The PDK used here is ASAP7 with modified .lib files: the timing, capacitance and power values were changed, while the .lef, .gds and wire RC files are unchanged. All results below are for the modified .lib, and differ from what the original PDK gives.

## config.mk

```make
export PLATFORM = asap7
export DESIGN_NAME = bt_uart_rx
export DESIGN_NICKNAME = d
export VERILOG_FILES = /design/src/rtl/bt_uart_rx.sv
export SDC_FILE = /design/constraint.sdc
export NUM_CORES = 1
export LEC_CHECK = 0
export ABC_CLOCK_PERIOD_IN_PS = 590
export BUFFER_PORTS_ARGS = -buffer_cell BUFx2_ASAP7_75t_R
export CORE_UTILIZATION = 29
export CORNER = WC
export CTS_BUF_LIST = BUFx8_ASAP7_75t_R BUFx16f_ASAP7_75t_R
export DETAILED_ROUTE_END_ITERATION = 10
export PLACE_DENSITY_LB_ADDON = 0.08
export SLEW_MARGIN = 20
export SYNTH_ARGS = -nofsm -noshare
export SYNTH_HDL_FRONTEND = slang
export SYNTH_SLANG_ARGS = --single-unit
export WC_NLDM_LIB_FILES = /design/modified/asap7sc7p5t_AO_RVT_SS_nldm_211120.lib /design/modified/asap7sc7p5t_INVBUF_RVT_SS_nldm_220122.lib /design/modified/asap7sc7p5t_OA_RVT_SS_nldm_211120.lib /design/modified/asap7sc7p5t_SIMPLE_RVT_SS_nldm_211120.lib /design/modified/asap7sc7p5t_SEQ_RVT_SS_nldm_220123.lib
```

## constraint.sdc

```tcl
# times in ps, capacitances in fF
create_clock -name clk -period 590 [get_ports clk]
set_input_delay 88.5 -clock clk [delete_from_list [all_inputs] [get_ports clk]]
set_output_delay 88.5 -clock clk [all_outputs]
set_load 2 [all_outputs]
```

## src/rtl/bt_uart_rx.sv

```systemverilog
// Serial byte receiver for the Bluetooth UART link: synchronises rx, qualifies the start
// bit, shifts in 8 data bits LSB-first, checks the stop bit, holds the byte with a ready level.
module bt_uart_rx #(
    parameter int unsigned START_CLKS  = 16,
    parameter int unsigned BIT_CLKS    = 1,
    parameter int unsigned SYNC_STAGES = 2
) (
    input  logic       clk,
    input  logic       reset,
    input  logic       rx,
    output logic [7:0] data_out,
    output logic       ready
);

    localparam int unsigned MAX_CLKS = (START_CLKS > BIT_CLKS) ? START_CLKS : BIT_CLKS;
    localparam int unsigned CNT_W    = $clog2(MAX_CLKS) + 1;

    typedef enum logic [2:0] {
        IDLE,
        START,
        DATA,
        STOP,
        WAIT_IDLE
    } state_e;

    state_e                   state_q, state_d;
    logic [CNT_W-1:0]         cnt_q, cnt_d;
    logic [2:0]               bit_idx_q, bit_idx_d;
    logic [7:0]               shift_q, shift_d;
    logic [7:0]               data_q, data_d;
    logic                     ready_q, ready_d;
    logic [SYNC_STAGES-1:0]   sync_q;
    logic                     rx_s;

    assign rx_s     = sync_q[SYNC_STAGES-1];
    assign data_out = data_q;
    assign ready    = ready_q;

    // Synchroniser chain; resets to the idle (high) line level.
    always_ff @(posedge clk or posedge reset) begin
        if (reset) begin
            sync_q <= '1;
        end else begin
            sync_q <= SYNC_STAGES'({sync_q, rx});
        end
    end

    always_ff @(posedge clk or posedge reset) begin
        if (reset) begin
            state_q   <= IDLE;
            cnt_q     <= '0;
            bit_idx_q <= '0;
            shift_q   <= '0;
            data_q    <= '0;
            ready_q   <= 1'b0;
        end else begin
            state_q   <= state_d;
            cnt_q     <= cnt_d;
            bit_idx_q <= bit_idx_d;
            shift_q   <= shift_d;
            data_q    <= data_d;
            ready_q   <= ready_d;
        end
    end

    always_comb begin
        state_d   = state_q;
        cnt_d     = cnt_q;
        bit_idx_d = bit_idx_q;
        shift_d   = shift_q;
        data_d    = data_q;
        ready_d   = ready_q;

        case (state_q)
            IDLE: begin
                if (!rx_s) begin
                    state_d = START;
                    cnt_d   = CNT_W'(1);
                    ready_d = 1'b0;
                end
            end
            START: begin
                if (rx_s) begin
                    state_d = IDLE;
                    cnt_d   = '0;
                end else if (cnt_q == CNT_W'(START_CLKS - 1)) begin
                    state_d   = DATA;
                    cnt_d     = '0;
                    bit_idx_d = '0;
                end else begin
                    cnt_d = cnt_q + CNT_W'(1);
                end
            end
            DATA: begin
                if (cnt_q == CNT_W'(BIT_CLKS / 2)) begin
                    shift_d[bit_idx_q] = rx_s;
                end
                if (cnt_q == CNT_W'(BIT_CLKS - 1)) begin
                    cnt_d = '0;
                    if (bit_idx_q == 3'd7) begin
                        state_d = STOP;
                    end else begin
                        bit_idx_d = bit_idx_q + 3'd1;
                    end
                end else begin
                    cnt_d = cnt_q + CNT_W'(1);
                end
            end
            STOP: begin
                if (cnt_q == CNT_W'(BIT_CLKS / 2)) begin
                    cnt_d = '0;
                    if (rx_s) begin
                        data_d  = shift_q;
                        ready_d = 1'b1;
                        state_d = IDLE;
                    end else begin
                        state_d = WAIT_IDLE;
                    end
                end else begin
                    cnt_d = cnt_q + CNT_W'(1);
                end
            end
            WAIT_IDLE: begin
                // A line stuck low must not be taken as a fresh start bit.
                if (rx_s) begin
                    state_d = IDLE;
                end
            end
            default: begin
                state_d = IDLE;
                cnt_d   = '0;
            end
        endcase
    end

endmodule

```

## asap7_excerpts/config.mk

```make
# From asap7/config.mk (excerpt)
# A value set with ?= is a default, which the design's own settings replace.
export DONT_USE_CELLS          = *x1p*_ASAP7* *xp*_ASAP7*
export DONT_USE_CELLS          += SDF* ICG*
export MIN_ROUTING_LAYER       ?= M2
export MIN_CLK_ROUTING_LAYER   ?= M4
export MAX_ROUTING_LAYER       ?= M7
```

## asap7_excerpts/tech.lef

```lef
# From asap7/lef/asap7_tech_1x_201209.lef (excerpt)
LAYER M2
  TYPE ROUTING ;
  DIRECTION HORIZONTAL ;
  WIDTH 0.018 ;
  PITCH 0.045 0.036 ;
END M2
LAYER M3
  TYPE ROUTING ;
  DIRECTION VERTICAL ;
  PITCH 0.036 ;
  WIDTH 0.018 ;
END M3
LAYER M4
  TYPE ROUTING ;
  DIRECTION HORIZONTAL ;
  PITCH 0.048 ;
  WIDTH 0.024 ;
END M4
LAYER M5
  TYPE ROUTING ;
  DIRECTION VERTICAL ;
  PITCH 0.048 ;
  WIDTH 0.024 ;
END M5
LAYER M6
  TYPE ROUTING ;
  DIRECTION HORIZONTAL ;
  PITCH 0.064 ;
  WIDTH 0.032 ;
END M6
LAYER M7
  TYPE ROUTING ;
  DIRECTION VERTICAL ;
  PITCH 0.064 ;
  WIDTH 0.032 ;
  TYPE ROUTING ;
  DIRECTION VERTICAL ;
END M7
# From asap7/lef/asap7sc7p5t_28_R_1x_220121a.lef (excerpt)
SITE asap7sc7p5t
  CLASS CORE ;
  SIZE 0.054 BY 0.270 ;
END asap7sc7p5t
```

## asap7_excerpts/setRC.tcl

```tcl
# From asap7/setRC.tcl (excerpt)
# Resistance in kohm and capacitance in fF, per um of wire. Final timing uses extracted values instead.
set_layer_rc -layer M2 -resistance 4.62311E-02 -capacitance 1.84542E-01
set_layer_rc -layer M3 -resistance 3.63251E-02 -capacitance 1.53955E-01
set_layer_rc -layer M4 -resistance 2.03083E-02 -capacitance 1.89434E-01
set_layer_rc -layer M5 -resistance 1.93005E-02 -capacitance 1.71593E-01
set_layer_rc -layer M6 -resistance 1.18619E-02 -capacitance 1.76146E-01
set_layer_rc -layer M7 -resistance 1.25311E-02 -capacitance 1.47030E-01
set_wire_rc -signal -resistance 3.23151E-02 -capacitance 1.73323E-01
set_wire_rc -clock -resistance 5.13971E-02 -capacitance 1.44549E-01
```

## asap7_excerpts/modified/cells.lib

```liberty
/* modified .lib (not the original values) */
/* An excerpt, not the whole library; the values are the modified ones that the flow read. It holds,
   for a selection of cell families, the type with the most instances after synthesis of the first
   run. It also covers part of the worst setup path after layout of the first run. Some of that
   path's arcs have their delay table, with only the index points near the path's slews and loads.
   Of an arc's conditions, only those that set its delay on the path are kept. Further tables are
   examples, with their first few index points only. All files have the units and conditions of the
   first. Everything else is left out. */
/* /design/modified/asap7sc7p5t_AO_RVT_SS_nldm_211120.lib (modified) */
library (asap7sc7p5t_AO_RVT_SS_nldm_211120) {
  delay_model : table_lookup;
  capacitive_load_unit (1,ff);
  leakage_power_unit : "1pW";
  time_unit : "1ps";
  voltage_unit : "1V";
  nom_voltage : 0.63;
  lu_table_template (delay_template_7x7_x1) {
    variable_1 : input_net_transition;
    variable_2 : total_output_net_capacitance;
  }
  cell (AO221x2_ASAP7_75t_R) {
    area : 0.16038;
    pin (Y) {
      direction : output;
      function : "(A1 * A2) + (B1 * B2) + (C)";
      max_capacitance : 92.16;
      timing () {
        related_pin : "B1";
        timing_sense : positive_unate;
        timing_type : combinational;
        when : "(A1 * !A2 * B2 * !C)";
        cell_fall (delay_template_7x7_x1) {
          index_1 ("40, 80, 160");
          index_2 ("1.44, 2.88, 5.76");
          values ( \
            "80.828, 89.4199, 103.015", \
            "95.4695, 104.121, 117.683", \
            "116.436, 125.492, 139.601" \
          );
        }
      }
    }
    pin (A1) {
      direction : input;
      capacitance : 0.56307;
    }
    pin (A2) {
      direction : input;
      capacitance : 0.521897;
    }
    pin (B1) {
      direction : input;
      capacitance : 0.623799;
    }
    pin (B2) {
      direction : input;
      capacitance : 0.581259;
    }
    pin (C) {
      direction : input;
      capacitance : 0.577677;
    }
  }
  cell (AOI21x1_ASAP7_75t_R) {
    area : 0.11664;
    leakage_power () {
      value : 1736.42;
    }
    pin (Y) {
      direction : output;
      function : "(!A1 * !B) + (!A2 * !B)";
      max_capacitance : 23.04;
    }
    pin (A1) {
      direction : input;
      capacitance : 1.32799;
    }
    pin (A2) {
      direction : input;
      capacitance : 1.1421;
    }
    pin (B) {
      direction : input;
      capacitance : 1.37559;
    }
  }
}
/* /design/modified/asap7sc7p5t_INVBUF_RVT_SS_nldm_220122.lib (modified) */
library (asap7sc7p5t_INVBUF_RVT_SS_nldm_211120) {
  lu_table_template (delay_template_7x7_x1) {
    variable_1 : input_net_transition;
    variable_2 : total_output_net_capacitance;
  }
  cell (BUFx2_ASAP7_75t_R) {
    area : 0.0729;
    leakage_power () {
      value : 1093.82;
    }
    pin (Y) {
      direction : output;
      function : "A";
      max_capacitance : 92.16;
      timing () {
        related_pin : "A";
        timing_sense : positive_unate;
        timing_type : combinational;
        cell_rise (delay_template_7x7_x1) {
          index_1 ("5, 10");
          index_2 ("1.44, 2.88");
          values ( \
            "25.8715, 31.4871", \
            "27.8825, 33.5231" \
          );
        }
      }
    }
    pin (A) {
      direction : input;
      capacitance : 0.56728;
    }
  }
  cell (INVx1_ASAP7_75t_R) {
    area : 0.04374;
    leakage_power () {
      value : 480.867;
    }
    pin (Y) {
      direction : output;
      function : "!A";
      max_capacitance : 46.08;
      timing () {
        related_pin : "A";
        timing_sense : negative_unate;
        timing_type : combinational;
        cell_rise (delay_template_7x7_x1) {
          index_1 ("5, 10, 20");
          index_2 ("0.72, 1.44, 2.88");
          values ( \
            "11.5258, 16.963, 27.6993", \
            "13.5784, 19.0531, 29.8017", \
            "17.6436, 23.2334, 34.0061" \
          );
        }
      }
    }
    pin (A) {
      direction : input;
      capacitance : 0.769759;
    }
  }
}
/* /design/modified/asap7sc7p5t_OA_RVT_SS_nldm_211120.lib (modified) */
library (asap7sc7p5t_OA_RVT_SS_nldm_211120) {
  lu_table_template (delay_template_7x7_x1) {
    variable_1 : input_net_transition;
    variable_2 : total_output_net_capacitance;
  }
  power_lut_template (power_template_7x7_x1) {
    variable_1 : input_transition_time;
    variable_2 : total_output_net_capacitance;
  }
  cell (OA21x2_ASAP7_75t_R) {
    area : 0.10206;
    leakage_power () {
      value : 1622.19;
    }
    pin (Y) {
      direction : output;
      function : "(A1 * B) + (A2 * B)";
      max_capacitance : 92.16;
      internal_power () {
        related_pin : "B";
        when : "(!A1 * A2)";
        rise_power (power_template_7x7_x1) {
          index_1 ("5, 10, 20");
          index_2 ("1.44, 2.88");
          values ( \
            "0.105994, 0.11065", \
            "0.104511, 0.109003", \
            "0.102006, 0.106074" \
          );
        }
      }
    }
    pin (A1) {
      direction : input;
      capacitance : 0.471965;
    }
    pin (A2) {
      direction : input;
      capacitance : 0.49949;
    }
    pin (B) {
      direction : input;
      capacitance : 0.489079;
    }
  }
  cell (OAI21x1_ASAP7_75t_R) {
    area : 0.11664;
    pin (Y) {
      direction : output;
      function : "(!A1 * !A2) + (!B)";
      max_capacitance : 46.08;
      timing () {
        related_pin : "B";
        timing_sense : negative_unate;
        timing_type : combinational;
        when : "(!A1 * A2)";
        cell_rise (delay_template_7x7_x1) {
          index_1 ("20, 40, 80");
          index_2 ("0.72, 1.44");
          values ( \
            "24.285, 29.7822", \
            "32.057, 39.7347", \
            "41.6755, 52.5528" \
          );
        }
      }
    }
    pin (A1) {
      direction : input;
      capacitance : 0.945981;
    }
    pin (A2) {
      direction : input;
      capacitance : 0.804418;
    }
    pin (B) {
      direction : input;
      capacitance : 1.07416;
    }
  }
}
/* /design/modified/asap7sc7p5t_SIMPLE_RVT_SS_nldm_211120.lib (modified) */
library (asap7sc7p5t_SIMPLE_RVT_SS_nldm_211120) {
  lu_table_template (delay_template_7x7_x1) {
    variable_1 : input_net_transition;
    variable_2 : total_output_net_capacitance;
  }
  power_lut_template (power_template_7x7_x1) {
    variable_1 : input_transition_time;
    variable_2 : total_output_net_capacitance;
  }
  cell (AND3x1_ASAP7_75t_R) {
    area : 0.08748;
    leakage_power () {
      value : 1372.1;
    }
    pin (Y) {
      direction : output;
      function : "(A * B * C)";
      max_capacitance : 46.08;
      timing () {
        related_pin : "A";
        timing_sense : positive_unate;
        timing_type : combinational;
        cell_rise (delay_template_7x7_x1) {
          index_1 ("5, 10, 20");
          index_2 ("0.72, 1.44");
          values ( \
            "46.2791, 54.6979", \
            "48.026, 56.3952", \
            "52.0303, 60.4241" \
          );
        }
      }
    }
    pin (A) {
      direction : input;
      capacitance : 0.554155;
    }
    pin (B) {
      direction : input;
      capacitance : 0.516244;
    }
    pin (C) {
      direction : input;
      capacitance : 0.515446;
    }
  }
  cell (NAND2x1_ASAP7_75t_R) {
    area : 0.08748;
    leakage_power () {
      value : 815.92;
    }
    pin (Y) {
      direction : output;
      function : "(!A) + (!B)";
      max_capacitance : 46.08;
      timing () {
        related_pin : "A";
        timing_sense : negative_unate;
        timing_type : combinational;
        cell_rise (delay_template_7x7_x1) {
          index_1 ("5, 10, 20");
          index_2 ("0.72, 1.44, 2.88");
          values ( \
            "17.3606, 22.8654, 33.6431", \
            "19.2676, 24.8196, 35.6421", \
            "23.3705, 28.8889, 39.7117" \
          );
        }
      }
      internal_power () {
        related_pin : "B";
        rise_power (power_template_7x7_x1) {
          index_1 ("5, 10");
          index_2 ("0.72, 1.44, 2.88");
          values ( \
            "0.125416, 0.129338, 0.132192", \
            "0.120265, 0.125177, 0.128579" \
          );
        }
      }
    }
    pin (A) {
      direction : input;
      capacitance : 1.06363;
    }
    pin (B) {
      direction : input;
      capacitance : 1.06311;
    }
  }
  cell (NOR2x1_ASAP7_75t_R) {
    area : 0.08748;
    leakage_power () {
      value : 973.822;
    }
    pin (Y) {
      direction : output;
      function : "(!A * !B)";
      max_capacitance : 46.08;
      timing () {
        related_pin : "A";
        timing_sense : negative_unate;
        timing_type : combinational;
        cell_rise (delay_template_7x7_x1) {
          index_1 ("5, 10, 20");
          index_2 ("0.72, 1.44");
          values ( \
            "14.2236, 18.9667", \
            "15.8883, 20.6666", \
            "18.7702, 23.5842" \
          );
        }
      }
    }
    pin (A) {
      direction : input;
      capacitance : 0.855587;
    }
    pin (B) {
      direction : input;
      capacitance : 0.869645;
    }
  }
  cell (OR4x1_ASAP7_75t_R) {
    area : 0.10206;
    leakage_power () {
      value : 578.452;
    }
    pin (Y) {
      direction : output;
      function : "(A) + (B) + (C) + (D)";
      max_capacitance : 46.08;
    }
    pin (A) {
      direction : input;
      capacitance : 0.681405;
    }
    pin (B) {
      direction : input;
      capacitance : 0.627152;
    }
    pin (C) {
      direction : input;
      capacitance : 0.622199;
    }
    pin (D) {
      direction : input;
      capacitance : 0.645684;
    }
  }
  cell (OR5x2_ASAP7_75t_R) {
    area : 0.13122;
    pin (Y) {
      direction : output;
      function : "(A) + (B) + (C) + (D) + (E)";
      max_capacitance : 92.16;
      timing () {
        related_pin : "B";
        timing_sense : positive_unate;
        timing_type : combinational;
        cell_fall (delay_template_7x7_x1) {
          index_1 ("20, 40, 80, 160");
          index_2 ("1.44, 2.88, 5.76, 11.52");
          values ( \
            "110.878, 121.855, 138.864, 165.571", \
            "115.807, 126.811, 143.803, 170.523", \
            "126.893, 137.84, 154.829, 181.636", \
            "145.406, 156.58, 174.084, 201.374" \
          );
        }
      }
    }
    pin (A) {
      direction : input;
      capacitance : 0.593325;
    }
    pin (B) {
      direction : input;
      capacitance : 0.53145;
    }
    pin (C) {
      direction : input;
      capacitance : 0.529418;
    }
    pin (D) {
      direction : input;
      capacitance : 0.532301;
    }
    pin (E) {
      direction : input;
      capacitance : 0.578741;
    }
  }
  cell (TIEHIx1_ASAP7_75t_R) {
    area : 0.04374;
    leakage_power () {
      value : 0.620686;
    }
    pin (H) {
      direction : output;
      function : "1";
    }
  }
}
/* /design/modified/asap7sc7p5t_SEQ_RVT_SS_nldm_220123.lib (modified) */
library (asap7sc7p5t_SEQ_RVT_SS_nldm_220123) {
  lu_table_template (delay_template_7x7) {
    variable_1 : input_net_transition;
    variable_2 : total_output_net_capacitance;
  }
  power_lut_template (passive_power_template_7x1) {
    variable_1 : input_transition_time;
  }
  cell (DFFASRHQNx1_ASAP7_75t_R) {
    area : 0.37908;
    leakage_power () {
      value : 3924.3;
    }
    pin (QN) {
      direction : output;
      function : "IQN";
      max_capacitance : 46.08;
      timing () {
        related_pin : "CLK";
        timing_sense : non_unate;
        timing_type : rising_edge;
        cell_fall (delay_template_7x7) {
          index_1 ("20, 40");
          index_2 ("1.44, 2.88");
          values ( \
            "135.226, 155.395", \
            "145.03, 165.213" \
          );
        }
      }
    }
    pin (CLK) {
      direction : input;
      capacitance : 0.433982;
      internal_power () {
        when : "(!D * !RESETN * !SETN * !QN)";
        rise_power (passive_power_template_7x1) {
          index_1 ("5, 10");
          values ( \
            "0.222881, 0.221231" \
          );
        }
      }
    }
    pin (D) {
      direction : input;
      capacitance : 0.527811;
    }
    pin (RESETN) {
      direction : input;
      capacitance : 0.704025;
    }
    pin (SETN) {
      direction : input;
      capacitance : 1.02641;
    }
    ff (IQN,IQNN) {
      clear : "!SETN";
      clocked_on : "CLK";
      next_state : "!D";
      preset : "!RESETN";
    }
  }
}
```

# results with the modified .lib
[After elaboration in Yosys (flattened, before gate mapping)]
Cells that the tools add are included.
Storage, ports and cells
  register bits after elaboration: 30
  bits in latches: 0
  output and inout bits: 9
  bits in read-only memories: 0
  logic and storage cells: 66
  memory bits (writable): 0
  input port bits: 3
  memories: 0
Cells by class
  mux-type cells: 26
  $lt $le $gt $ge: 2
  equality and inequality tests: 16
  reductions and logical operators: 12
  div/mod/pow operators: 0
  $mul: 0
  bitwise gates (word level): 1
  shift-type cells: 0
  add/sub/neg operators: 2
Operator list (count)
  $mux W3: 12
  $mux W5: 4
  $pmux W5 S4: 1
  $ne A2 B2 Y1 const B: 9
  $pmux W3 S5: 1
  $bwmux W8: 1
  $eq A3 B2 Y1 const B: 2
  $eq A3 B3 Y1 const B: 2
  $pmux W3 S2: 1
  $reduce_and A6 Y1: 1
  $add A5 B1 Y5 const B: 1
  $eq A5 B4 Y1 const B: 1
  $logic_not A5 Y1: 1
  $reduce_and A5 Y1: 1
  $lt A3 B4 Y1 const B: 1
  $mux W1: 4
  $reduce_and A2 Y1: 2
  $reduce_and A4 Y1: 1
  $reduce_bool A2 Y1: 2
  $add A3 B1 Y3 const B: 1
  $demux W1 S3: 1
  $eq A3 B1 Y1 const B: 1
  $ge A3 B1 Y1 const B: 1
  $logic_not A3 Y1: 1
  6 further kinds: 6

[Logic depth before layout (Yosys ltp)]
Gate-level depths: netlist of the first run.
  word-level depth: 5
  depth in mapped cells: 6
  mapped depth without buffers: 4

[Worst setup path before layout of the first run]
OpenSTA, ideal clock, no wires.
  path kind: register -> register
  start point: reg cnt_q[0]
  end point: reg bit_idx_q[0]
  required time: 523.1 ps
  data arrival time: 532.6 ps
  buffers on the path: 0
  period minus slack after synthesis: 599.5 ps
  cell stages (with the launch flop): 5
  library setup time: 66.9 ps
  path slack: -9.5 ps
  cell sequence: DFFASRHQNx1 > OR4x1 > OR5x2 > AO221x2 > OAI21x1
On the way
  word-level cells in the longest chain between the ends: 3
  elaborated cells between the ends (all ways): 5
  classes of those cells: eq/ne: 3; reduce/logical: 2
Ends and longest elaborated chain
  start, declared: line 27  | logic [CNT_W-1:0] cnt_q, cnt_d;
  start signal, assigned: line 58  | cnt_q <= cnt_d;
  $eq A5 B4 Y1 or $logic_not A5 Y1 (tied branches): line 86, 98
  $ne A2 B2 Y1 (no line)
  $reduce_and A5 Y1 (no line) *
  end signal, assigned: line 59  | bit_idx_q <= bit_idx_d;
  end, declared: line 28  | logic [2:0] bit_idx_q, bit_idx_d;
Every way passes the cells marked *; elsewhere a longest branch is shown, timed or not.
A chain may end at the register's enable or synchronous reset.

[Worst setup path in the final report of the first run]
  start point: reg cnt_q[1]
  end point: reg bit_idx_q[0]
The elaborated chain is that of the path after synthesis.

[The excerpt's cells in the synthesized netlist of the first run]
Instances and area
  DFFASRHQNx1: count 30, area 11.372 sq um
  INVx1: count 26, area 1.137 sq um
  NAND2x1: count 20, area 1.750 sq um
  OA21x2: count 15, area 1.531 sq um
  AND3x1: count 12, area 1.050 sq um
  AOI21x1: count 10, area 1.166 sq um
  OAI21x1: count 4, area 0.467 sq um
  OR4x1: count 4, area 0.408 sq um
  OR5x2: count 3, area 0.394 sq um
  NOR2x1: count 3, area 0.262 sq um
  BUFx2: count 3, area 0.219 sq um
  AO221x2: count 1, area 0.160 sq um
  TIEHIx1: count 1, area 0.044 sq um
  other types (19): count 38, area 5.132 sq um
  total: count 170, area 25.092 sq um

[Worst setup path after layout of the first run, arc by arc]
Loads are pin plus wire capacitance. Wire resistance can move a delay away from a plain table lookup.
Start of the path
  path kind: register -> register
  launch clock arrival: 70.9 ps
Arc by arc
  DFFASRHQNx1: timing arc CLK to QN, edge in and out rise to fall, input wire delay 0.0 ps, input slew 21.8 ps, load 2.58 fF, cell delay 151.9 ps
  OR4x1: timing arc C to Y, edge in and out fall to fall, input wire delay 0.3 ps, input slew 81.6 ps, load 1.34 fF, cell delay 100.2 ps
  OR5x2: timing arc B to Y, edge in and out fall to fall, input wire delay 0.1 ps, input slew 40.6 ps, load 4.50 fF, cell delay 136.3 ps
  AO221x2: timing arc B1 to Y, edge in and out fall to fall, input wire delay 0.3 ps, input slew 69.4 ps, load 1.30 fF, cell delay 90.7 ps
  OAI21x1: timing arc B to Y, edge in and out fall to rise, input wire delay 0.2 ps, input slew 30.4 ps, load 0.56 fF, cell delay 26.9 ps
At the end point
  data arrival time: 577.8 ps
  required time: 609.6 ps
  path slack: 31.8 ps

# results with the modified .lib
==> results of run 1 <==
## cell usage after synthesis, drive strengths merged
cell,count
AND2,5
AND3,12
AND4,4
AND5,4
AO21,5
AO211,1
AO221,2
AO31,1
AO32,3
AOI21,10
AOI22,1
AOI221,1
BUF,6
DFFASRHQN,30
INV,26
NAND2,20
NOR2,3
NOR3,1
OA21,15
OA211,2
OA22,1
OAI21,4
OAI22,1
OR3,3
OR4,5
OR5,3
TIEHI,1
## routing by layer
metal | routed length, µm | track usage (%) | share of wire [%] | vias up
M7 | 0 | 0 | 0 | -
M2 | 203 | 11.8 | 40 | 1006
M4 | 29 | 1.42 | 5.8 | 11
M3 | 260 | 11.1 | 52 | 73
M5 | 11 | 1.44 | 2.2 | 0
M6 | 0 | 0 | 0 | 0
M1 | - | - | - | 695
## cell type report
cell class / count / share of cell area (%)
Multi-Input combinational cell: 107 / 38.1
Sequential cell: 30 / 36.0
Timing Repair Buffer: 34 / 8.12
Tap cell: 68 / 6.28
Tie cell: 30 / 4.15
Inverter: 26 / 3.65
Clock buffer: 6 / 3.32
Clock inverter: 2 / 0.415
## final timing paths
check / slack (ps) / to / depth (start not counted)
worst max register to register: 32 / bit_idx_q[0] / 4
worst max-delay path: 32 / bit_idx_q[0] / 4
worst min register to register: 100 / sync_q[1] / 1
max in group asynchronous: 408 / shift_q[3] / 3
min in group asynchronous: 31 / data_out[3] / 2
worst min-delay path: 10 / sync_q[0] / 1
## power by group through the flow
stage	clock (mW)	combinational, mW	sequential (mW)
after floorplan	0	0.0116	0.0325
after detailed placement	0	0.0165	0.0323
after global routing	0.0458	0.0176	0.0317
after CTS	0.0440	0.0166	0.0316
after global placement	0	0.0164	0.0323
final	0.0430	0.0166	0.0316
## registers in the layout, indices dropped and copies added (netlist names)
register and flops:
ready 1, bit_idx_q 3, state_q 3, sync_q 2, shift_q 8, cnt_q 5
data_out 8
## critical path, cell delays in order, from the launching register on
cell and delay [ps]:
DFFASRHQNx1 152, OR4x1 100, OR5x2 136, AO221x2 91
OAI21x1 27
## stage by stage
stage	hold WS (ps)	util, %
detailed placement	90.9	35.9
floorplan	61.7	-
global placement	90.5	35.9
global route	6.12	37.3
finish	9.64	37.3
CTS	8.38	37.3
## logic make-up after synthesis
| logic type | count (synthesis) | synth area share [%] |
|---|---|---|
| flip-flops | 30 | 45.3 |
| buffers and inverters | 32 | 6.57 |
| other | 1 | 0.174 |
| AO/OA/AOI/OAI | 47 | 22.3 |
| AND/OR/NAND/NOR | 60 | 25.6 |
==> flow_metrics.tcl, run 1 <==
set metrics [dict create \
    status "finished clean" \
    io_buffers 11 \
    p_seq_share_pct 34.6 \
    place_ws_ps 34.8 \
    synth.avg_cell_area_um2 0.148 \
    ys_warn_count 1 \
    hp-start "rx" \
    grt_max_degree 17 \
    grt_pass1_wl_um 839 \
    cts_buffer_depth 2 \
    cts_resized 0 \
    tightest_slew_ps 143 \
    yosysSeqAreaShare_pct 45.3 \
    netlist_area_um2 25.1 \
    swShare_pct 33.9 \
    fmax_ghz 1.79 \
    place_inst 295 \
    r2r-start "cnt_q[1]" \
    cp.required_ps 610 \
    vias 1785 \
    rows 34 \
    setup_viol 0 \
    fin_cells 303 \
    rsz0062_at_grt "no" \
    htree_num_levels 2 \
    grt_use_total_pct 5.30 \
    final_layout_size_suffix_gt1_share_pct 33.2 \
    die_width_um 11.3 \
    intPower_uw 60.0 \
    cp-end-kind "flop" \
    hold_path_class "in -> reg" \
    yosysTopAreaCell "DFFASRHQNx1" \
    crit_arrival_ps 578 \
    fin_nets 237 \
    mostFrequentLayoutCells "BUFx2 (32), DFFASRHQNx1 (30), TIEHIx1 (30)" \
    ir_worst_vdd_uv 1070 \
    gp_congestion 0.507 \
    via_per_inst 5.89 \
    timing.final.crit_share_pct 94.6 \
    postCtsHoldBufs 0 \
    leakage_nw 265 \
    period_needed_ps 558 \
    ant_nets 0 \
    initial_utilization_pct 29.6 \
    die_h_um 11.3 \
    drc_errors 0 \
    ff_latch_area_um2 11.4 \
    crit_type "reg -> reg" \
    drv_cap 0 \
    drtPass1Iterations 3 \
    cts_tree "built" \
    grt-ovfl-total 0 \
    area_growth_syn_to_layout_pct 25.9 \
    dp_hpwl_um 382 \
    clock_latency_ps 71 \
    start_kind "flop" \
    finalPower_uw 91.2 \
    powerDensity_mw_per_mm2 2890 \
    setup_ws_ps 31.8 \
    post-cts-setup-buffers 0 \
    crit_path_start "cnt_q[1]" \
    clkPwrFrac_pct 47.2 \
    ys_types 32 \
    cts.clk_slew.worst_paths_ps 22 \
    synth_area_leaders "DFFASRHQNx1 (45%), NAND2x1 (7.0%), OA21x2 (6.1%)" \
    timing.final.max_slew_violations 0 \
    tns_ps 0 \
    num_antenna_cells 0 \
    placed_area_um2 30.4 \
    fillers 416 \
    ios 12 \
    p_sw_uw 30.9 \
    routed_wl_um 504 \
    numCtsBuffers 5 \
    grt_pass1_vias 1706 \
    multi_input_comb_area_um2 12.0 \
    root_buffer "BUFx8" \
    finalClockSkew_ps 2.84 \
    fin_area_um2 31.6 \
    cts_sinks 30 \
    synth_cells 170 \
    mostFrequentLayoutCell "BUFx2" \
    die_area_um2 128 \
    wl_per_cell_um 1.66 \
    yosysTopAreaCellShare_pct 45.3 \
    drt-initial-drc-count 34 \
    core_area_um2 84.8 \
    comb_power_share_pct 18.2 \
    max_slew_margin_pct 55.3 \
    synth_seq_cells 30 \
    hold_viol_final 0 \
    cp_max_fo 5 \
]
Note: power is estimated with default switching activity, not from simulation.
==> inputs of run 2 (changes only) <==
--- a/config.mk
+++ b/config.mk
@@ -12,6 +12,7 @@
 export CTS_BUF_LIST = BUFx8_ASAP7_75t_R BUFx16f_ASAP7_75t_R
 export DETAILED_ROUTE_END_ITERATION = 10
 export PLACE_DENSITY_LB_ADDON = 0.08
+export REMOVE_ABC_BUFFERS = 1
 export SLEW_MARGIN = 20
 export SYNTH_ARGS = -nofsm -noshare
 export SYNTH_HDL_FRONTEND = slang
# results with the modified .lib
==> flow_metrics.tcl, run 2 (synthesis results as in run 1) <==
set metrics [dict create \
    initial_utilization_pct 29.6 \
    ant_nets 0 \
    cts_tree "built" \
    place_inst 294 \
    hold_path_class "in -> reg" \
    comb_power_share_pct 19.0 \
    clock_latency_ps 72 \
    leakage_nw 265 \
    period_needed_ps 578 \
    grt_max_degree 31 \
    fmax_ghz 1.73 \
    max_slew_margin_pct 50.9 \
    io_buffers 11 \
    area_growth_syn_to_layout_pct 26.2 \
    grt-ovfl-total 0 \
    die_h_um 11.3 \
    clkPwrFrac_pct 45.1 \
    cts.clk_slew.worst_paths_ps 22 \
    cp.required_ps 609 \
    rows 34 \
    intPower_uw 56.3 \
    dp_hpwl_um 362 \
    hold_viol_final 0 \
    mostFrequentLayoutCells "BUFx2 (34), DFFASRHQNx1 (30), TIEHIx1 (30)" \
    place_ws_ps -4.57 \
    hold_ws_ps 9.48 \
    swShare_pct 35.7 \
    timing.final.crit_share_pct 97.9 \
    max_stage_delay_ps 153 \
    final_layout_size_suffix_gt1_share_pct 33.8 \
    die_area_um2 128 \
    timing.final.max_slew_violations 0 \
    numCtsBuffers 5 \
    crit_chain "OR4x1 > OR5x2 > AO221x2 > OAI21x1" \
    vias 1786 \
    powerDensity_mw_per_mm2 2780 \
    tns_ps 0 \
    start_kind "flop" \
    num_antenna_cells 0 \
    cts_resized 0 \
    grt_pass1_vias 1694 \
    gp_congestion 0.536 \
    ir_worst_vdd_uv 866 \
    cp_max_fo 5 \
    wl_per_cell_um 1.61 \
    cts_sinks 30 \
    die_width_um 11.3 \
    crit_type "reg -> reg" \
    rsz0062_at_grt "no" \
    finalClockSkew_ps 2.97 \
    status "finished clean" \
    drt-initial-drc-count 73 \
    drv_cap 0 \
    setup_viol 0 \
    grt_use_total_pct 4.98 \
    route.m3.wl_um 253 \
    routed_wl_um 492 \
    tightest_slew_ps 157 \
    crit_slowest_cell "DFFASRHQNx1" \
    crit_arrival_ps 597 \
    p_seq_share_pct 35.9 \
    placed_area_um2 30.3 \
    fin_nets 239 \
    drc_errors 0 \
    fin_area_um2 31.7 \
    fin_cells 305 \
    via_per_inst 5.86 \
    grt_pass1_wl_um 808 \
    cp-end-kind "flop" \
    mostFrequentLayoutCell "BUFx2" \
    setup_ws_ps 12.3 \
    wl_m4_um 30 \
    drtPass1Iterations 2 \
    wl_m2_um 200 \
    ios 12 \
    root_buffer "BUFx8" \
    p_sw_uw 31.4 \
    core_area_um2 84.8 \
    cts_buffer_depth 2 \
    htree_num_levels 2 \
]
==> run 2: metal layers <==
layer,track usage (%),vias up,part of all wire (%)
M4,1.49,10,6.1
M1,-,699,-
M7,0,-,0
M2,11.1,1002,41
M6,0,0,0
M5,1.27,0,1.4
M3,10.4,75,51
==> run 2: stage by stage <==
step / power (mW) / util [%]
3_3_place_gp: 0.0482 / 35.7
5_1_grt: 0.0914 / 37.4
3_5_place_dp: 0.0482 / 35.7
6_report: 0.0879 / 37.4
2_1_floorplan: 0.0439 / -
4_1_cts: 0.0880 / 37.0
==> run 2: timing repair <==
item                                    CTS  global route
endpoints found under the setup margin    4             0
setup buffers                             1             0
hold buffers                              0             0
hold endpoints to repair                  0             0
==> run 2: area by class of cell <==
cell class	instances	area [µm²]
repair buffers	36	2.77
inverters	26	1.15
well taps	68	1.98
flip-flops and latches	30	11.4
multi-input cells	107	12.0
clock buffers	5	0.875
clock inverters	3	0.175
tie cells	30	1.31
fillers	427	53.1
==> run 2: power by group through the flow <==
stage	Clock (mW)	Sequential (mW)	Combinational (mW)
3_3_place_gp	0	0.0324	0.0159
5_1_grt	0.0422	0.0316	0.0176
2_1_floorplan	0	0.0332	0.0106
3_5_place_dp	0	0.0323	0.0159
4_1_cts	0.0404	0.0316	0.0161
6_report	0.0397	0.0316	0.0167
==> run 2: final timing paths <==
kind / from / to / slack (ps) / cells after the start
min in group asynchronous: reset / data_out[6] / 16 / 2
max in group asynchronous: reset / sync_q[0] / 467 / 3
worst max-delay path: cnt_q[1] / bit_idx_q[0] / 12 / 4
worst min register to register: sync_q[0] / sync_q[1] / 98 / 1
worst max register to register: cnt_q[1] / bit_idx_q[0] / 12 / 4
worst min-delay path: rx / sync_q[0] / 9 / 1
==> run 2: worst max-delay path: cells and delay by family, from the launching register on <==
| family | cells | cell delay, ps |
|---|---|---|
| and+or+nand+nor | 2 | 253 |
| DFF | 1 | 153 |
| AOI/OAI and AO/OA | 2 | 119 |
==> inputs of run 3 (changes only) <==
--- a/config.mk
+++ b/config.mk
@@ -11,8 +11,10 @@
 export CORNER = WC
 export CTS_BUF_LIST = BUFx8_ASAP7_75t_R BUFx16f_ASAP7_75t_R
 export DETAILED_ROUTE_END_ITERATION = 10
+export HOLD_SLACK_MARGIN = 10.0
 export PLACE_DENSITY_LB_ADDON = 0.08
 export REMOVE_ABC_BUFFERS = 1
+export SKIP_CTS_REPAIR_TIMING = 1
 export SLEW_MARGIN = 20
 export SYNTH_ARGS = -nofsm -noshare
 export SYNTH_HDL_FRONTEND = slang
# results with the modified .lib
==> flow_metrics.tcl, run 3 (synthesis results as in run 1) <==
set metrics [dict create \
    place_ws_ps -4.57 \
    leakage_nw 266 \
    cts_sinks 30 \
    timing.final.max_slew_violations 0 \
    numCtsBuffers 5 \
    timing.final.crit_share_pct 97.3 \
    initial_utilization_pct 29.6 \
    drv_cap 0 \
    die_area_um2 128 \
    final_layout_size_suffix_gt1_share_pct 34.3 \
    root_buffer "BUFx8" \
    hold_path_class "in -> async" \
    max_stage_delay_ps 166 \
    cts_buffer_depth 2 \
    grt_pass1_wl_um 806 \
    die_h_um 11.3 \
    rows 34 \
    start_kind "flop" \
    drt-initial-drc-count 71 \
    core_area_um2 84.8 \
    utilization_pct 37.5 \
    num_antenna_cells 0 \
    area_growth_syn_to_layout_pct 26.8 \
    setup_viol 0 \
    gp_congestion 0.536 \
    ir_worst_vdd_uv 865 \
    io_buffers 11 \
    via_per_inst 5.92 \
    use_m4_pct 1.49 \
    tightest_slew_ps 159 \
    routed_wl_um 494 \
    grt_max_degree 31 \
    max_slew_margin_pct 50.3 \
    wl_per_cell_um 1.61 \
    status "finished clean" \
    cp_max_fo 5 \
    grt_use_total_pct 4.97 \
    grt.busiest_layer "M2" \
    mostFrequentLayoutCells "BUFx2 (36), DFFASRHQNx1 (30), TIEHIx1 (30)" \
    hold_viol_final 0 \
    htree_num_levels 2 \
    grt-ovfl-total 0 \
    hold_ws_ps 15.7 \
    fmax_ghz 1.74 \
    clock_latency_ps 72 \
    use_m2_pct 11.1 \
    cp-end-kind "flop" \
    crit_arrival_ps 593 \
    ant_nets 0 \
    finalClockSkew_ps 3.07 \
    fin_nets 241 \
    r2r-start "cnt_q[2]" \
    vias 1818 \
    rsz0062_at_grt "no" \
    grt_pass1_vias 1690 \
    crit_chain "OR4x1 > OR5x2 > AO221x2 > OAI21x1" \
    route.m3.wl_um 252 \
    dp_hpwl_um 362 \
    wl_m4_um 30 \
    crit_type "reg -> reg" \
    ios 12 \
    setup_ws_ps 16.1 \
    fin_cells 307 \
    die_width_um 11.3 \
    crit_slowest_cell "DFFASRHQNx1" \
    grtUsagem3_pct 10.3 \
    cts.clk_slew.worst_paths_ps 23 \
    cts_tree "built" \
    finalPower_uw 88.1 \
    r2r_setup_slack_ps 16 \
    drtPass1Iterations 3 \
    wl_m2_um 202 \
    period_needed_ps 574 \
    r2r.worst_path.cells 4 \
    drc_errors 0 \
    powerDensity_mw_per_mm2 2770 \
    r2r_end "bit_idx_q[0]" \
    cp.required_ps 609 \
    mostFrequentLayoutCell "BUFx2" \
    place_inst 294 \
]
run 3: changes by cell type in the layout (fill, tap and decap cells not counted), sizes merged:
| cell | delta |
|---|---|
| BUF | +2 |
run 3: worst max-delay path: cells and delay by family, from the launching register on:
kind | cells | cell delay [ps]
AO/OA/AOI/OAI | 2 | 118
AND/OR/NAND/NOR | 2 | 237
flip-flops | 1 | 166
run 3: metal layers:
metal,share of wire [%],vias to the layer above
M1,-,703
M2,41,1026
M3,51,80
M4,6.1,9
M5,1.6,0
M6,0,0
M7,0,-
run 3: through the flow:
step	cell area, µm²	TNS, ps
final	31.8	0
after floorplan	25.9	-435
after global placement	30.3	0
after CTS	31.3	-3.77
after detailed placement	30.3	-10.2
after global routing	31.8	0
run 3: report_power, final:
part           switching (mW)  internal [mW]  total, mW
clock network          0.0190         0.0207     0.0397
logic                  0.0113        0.00529     0.0168
registers             0.00115         0.0304     0.0316
total                  0.0314         0.0564     0.0881
run 3: cell type report:
class                   instances  area (µm²)
clock buffers                   5       0.875
repair buffers                 38        2.92
tie cells                      30        1.31
well taps                      68        1.98
multi-input cells             107        12.0
inverters                      26        1.15
clock inverters                 3       0.175
fillers                       430        53.0
flip-flops and latches         30        11.4
run 3: how the worst max path moves through the flow:
stage | endpoint | slack [ps] | cells after the start | from
6_report | bit_idx_q[0] | 16 | 4 | cnt_q[2]
5_1_grt | shift_q[0] | 3 | 5 | cnt_q[2]
4_1_cts | data_out[6] | -3 | 5 | cnt_q[2]
3_5_place_dp | data_out[6] | -5 | 5 | cnt_q[2]
3_3_place_gp | data_out[6] | 5 | 5 | cnt_q[2]
2_1_floorplan | data_out[0] | -45 | 3 | state_q[1]
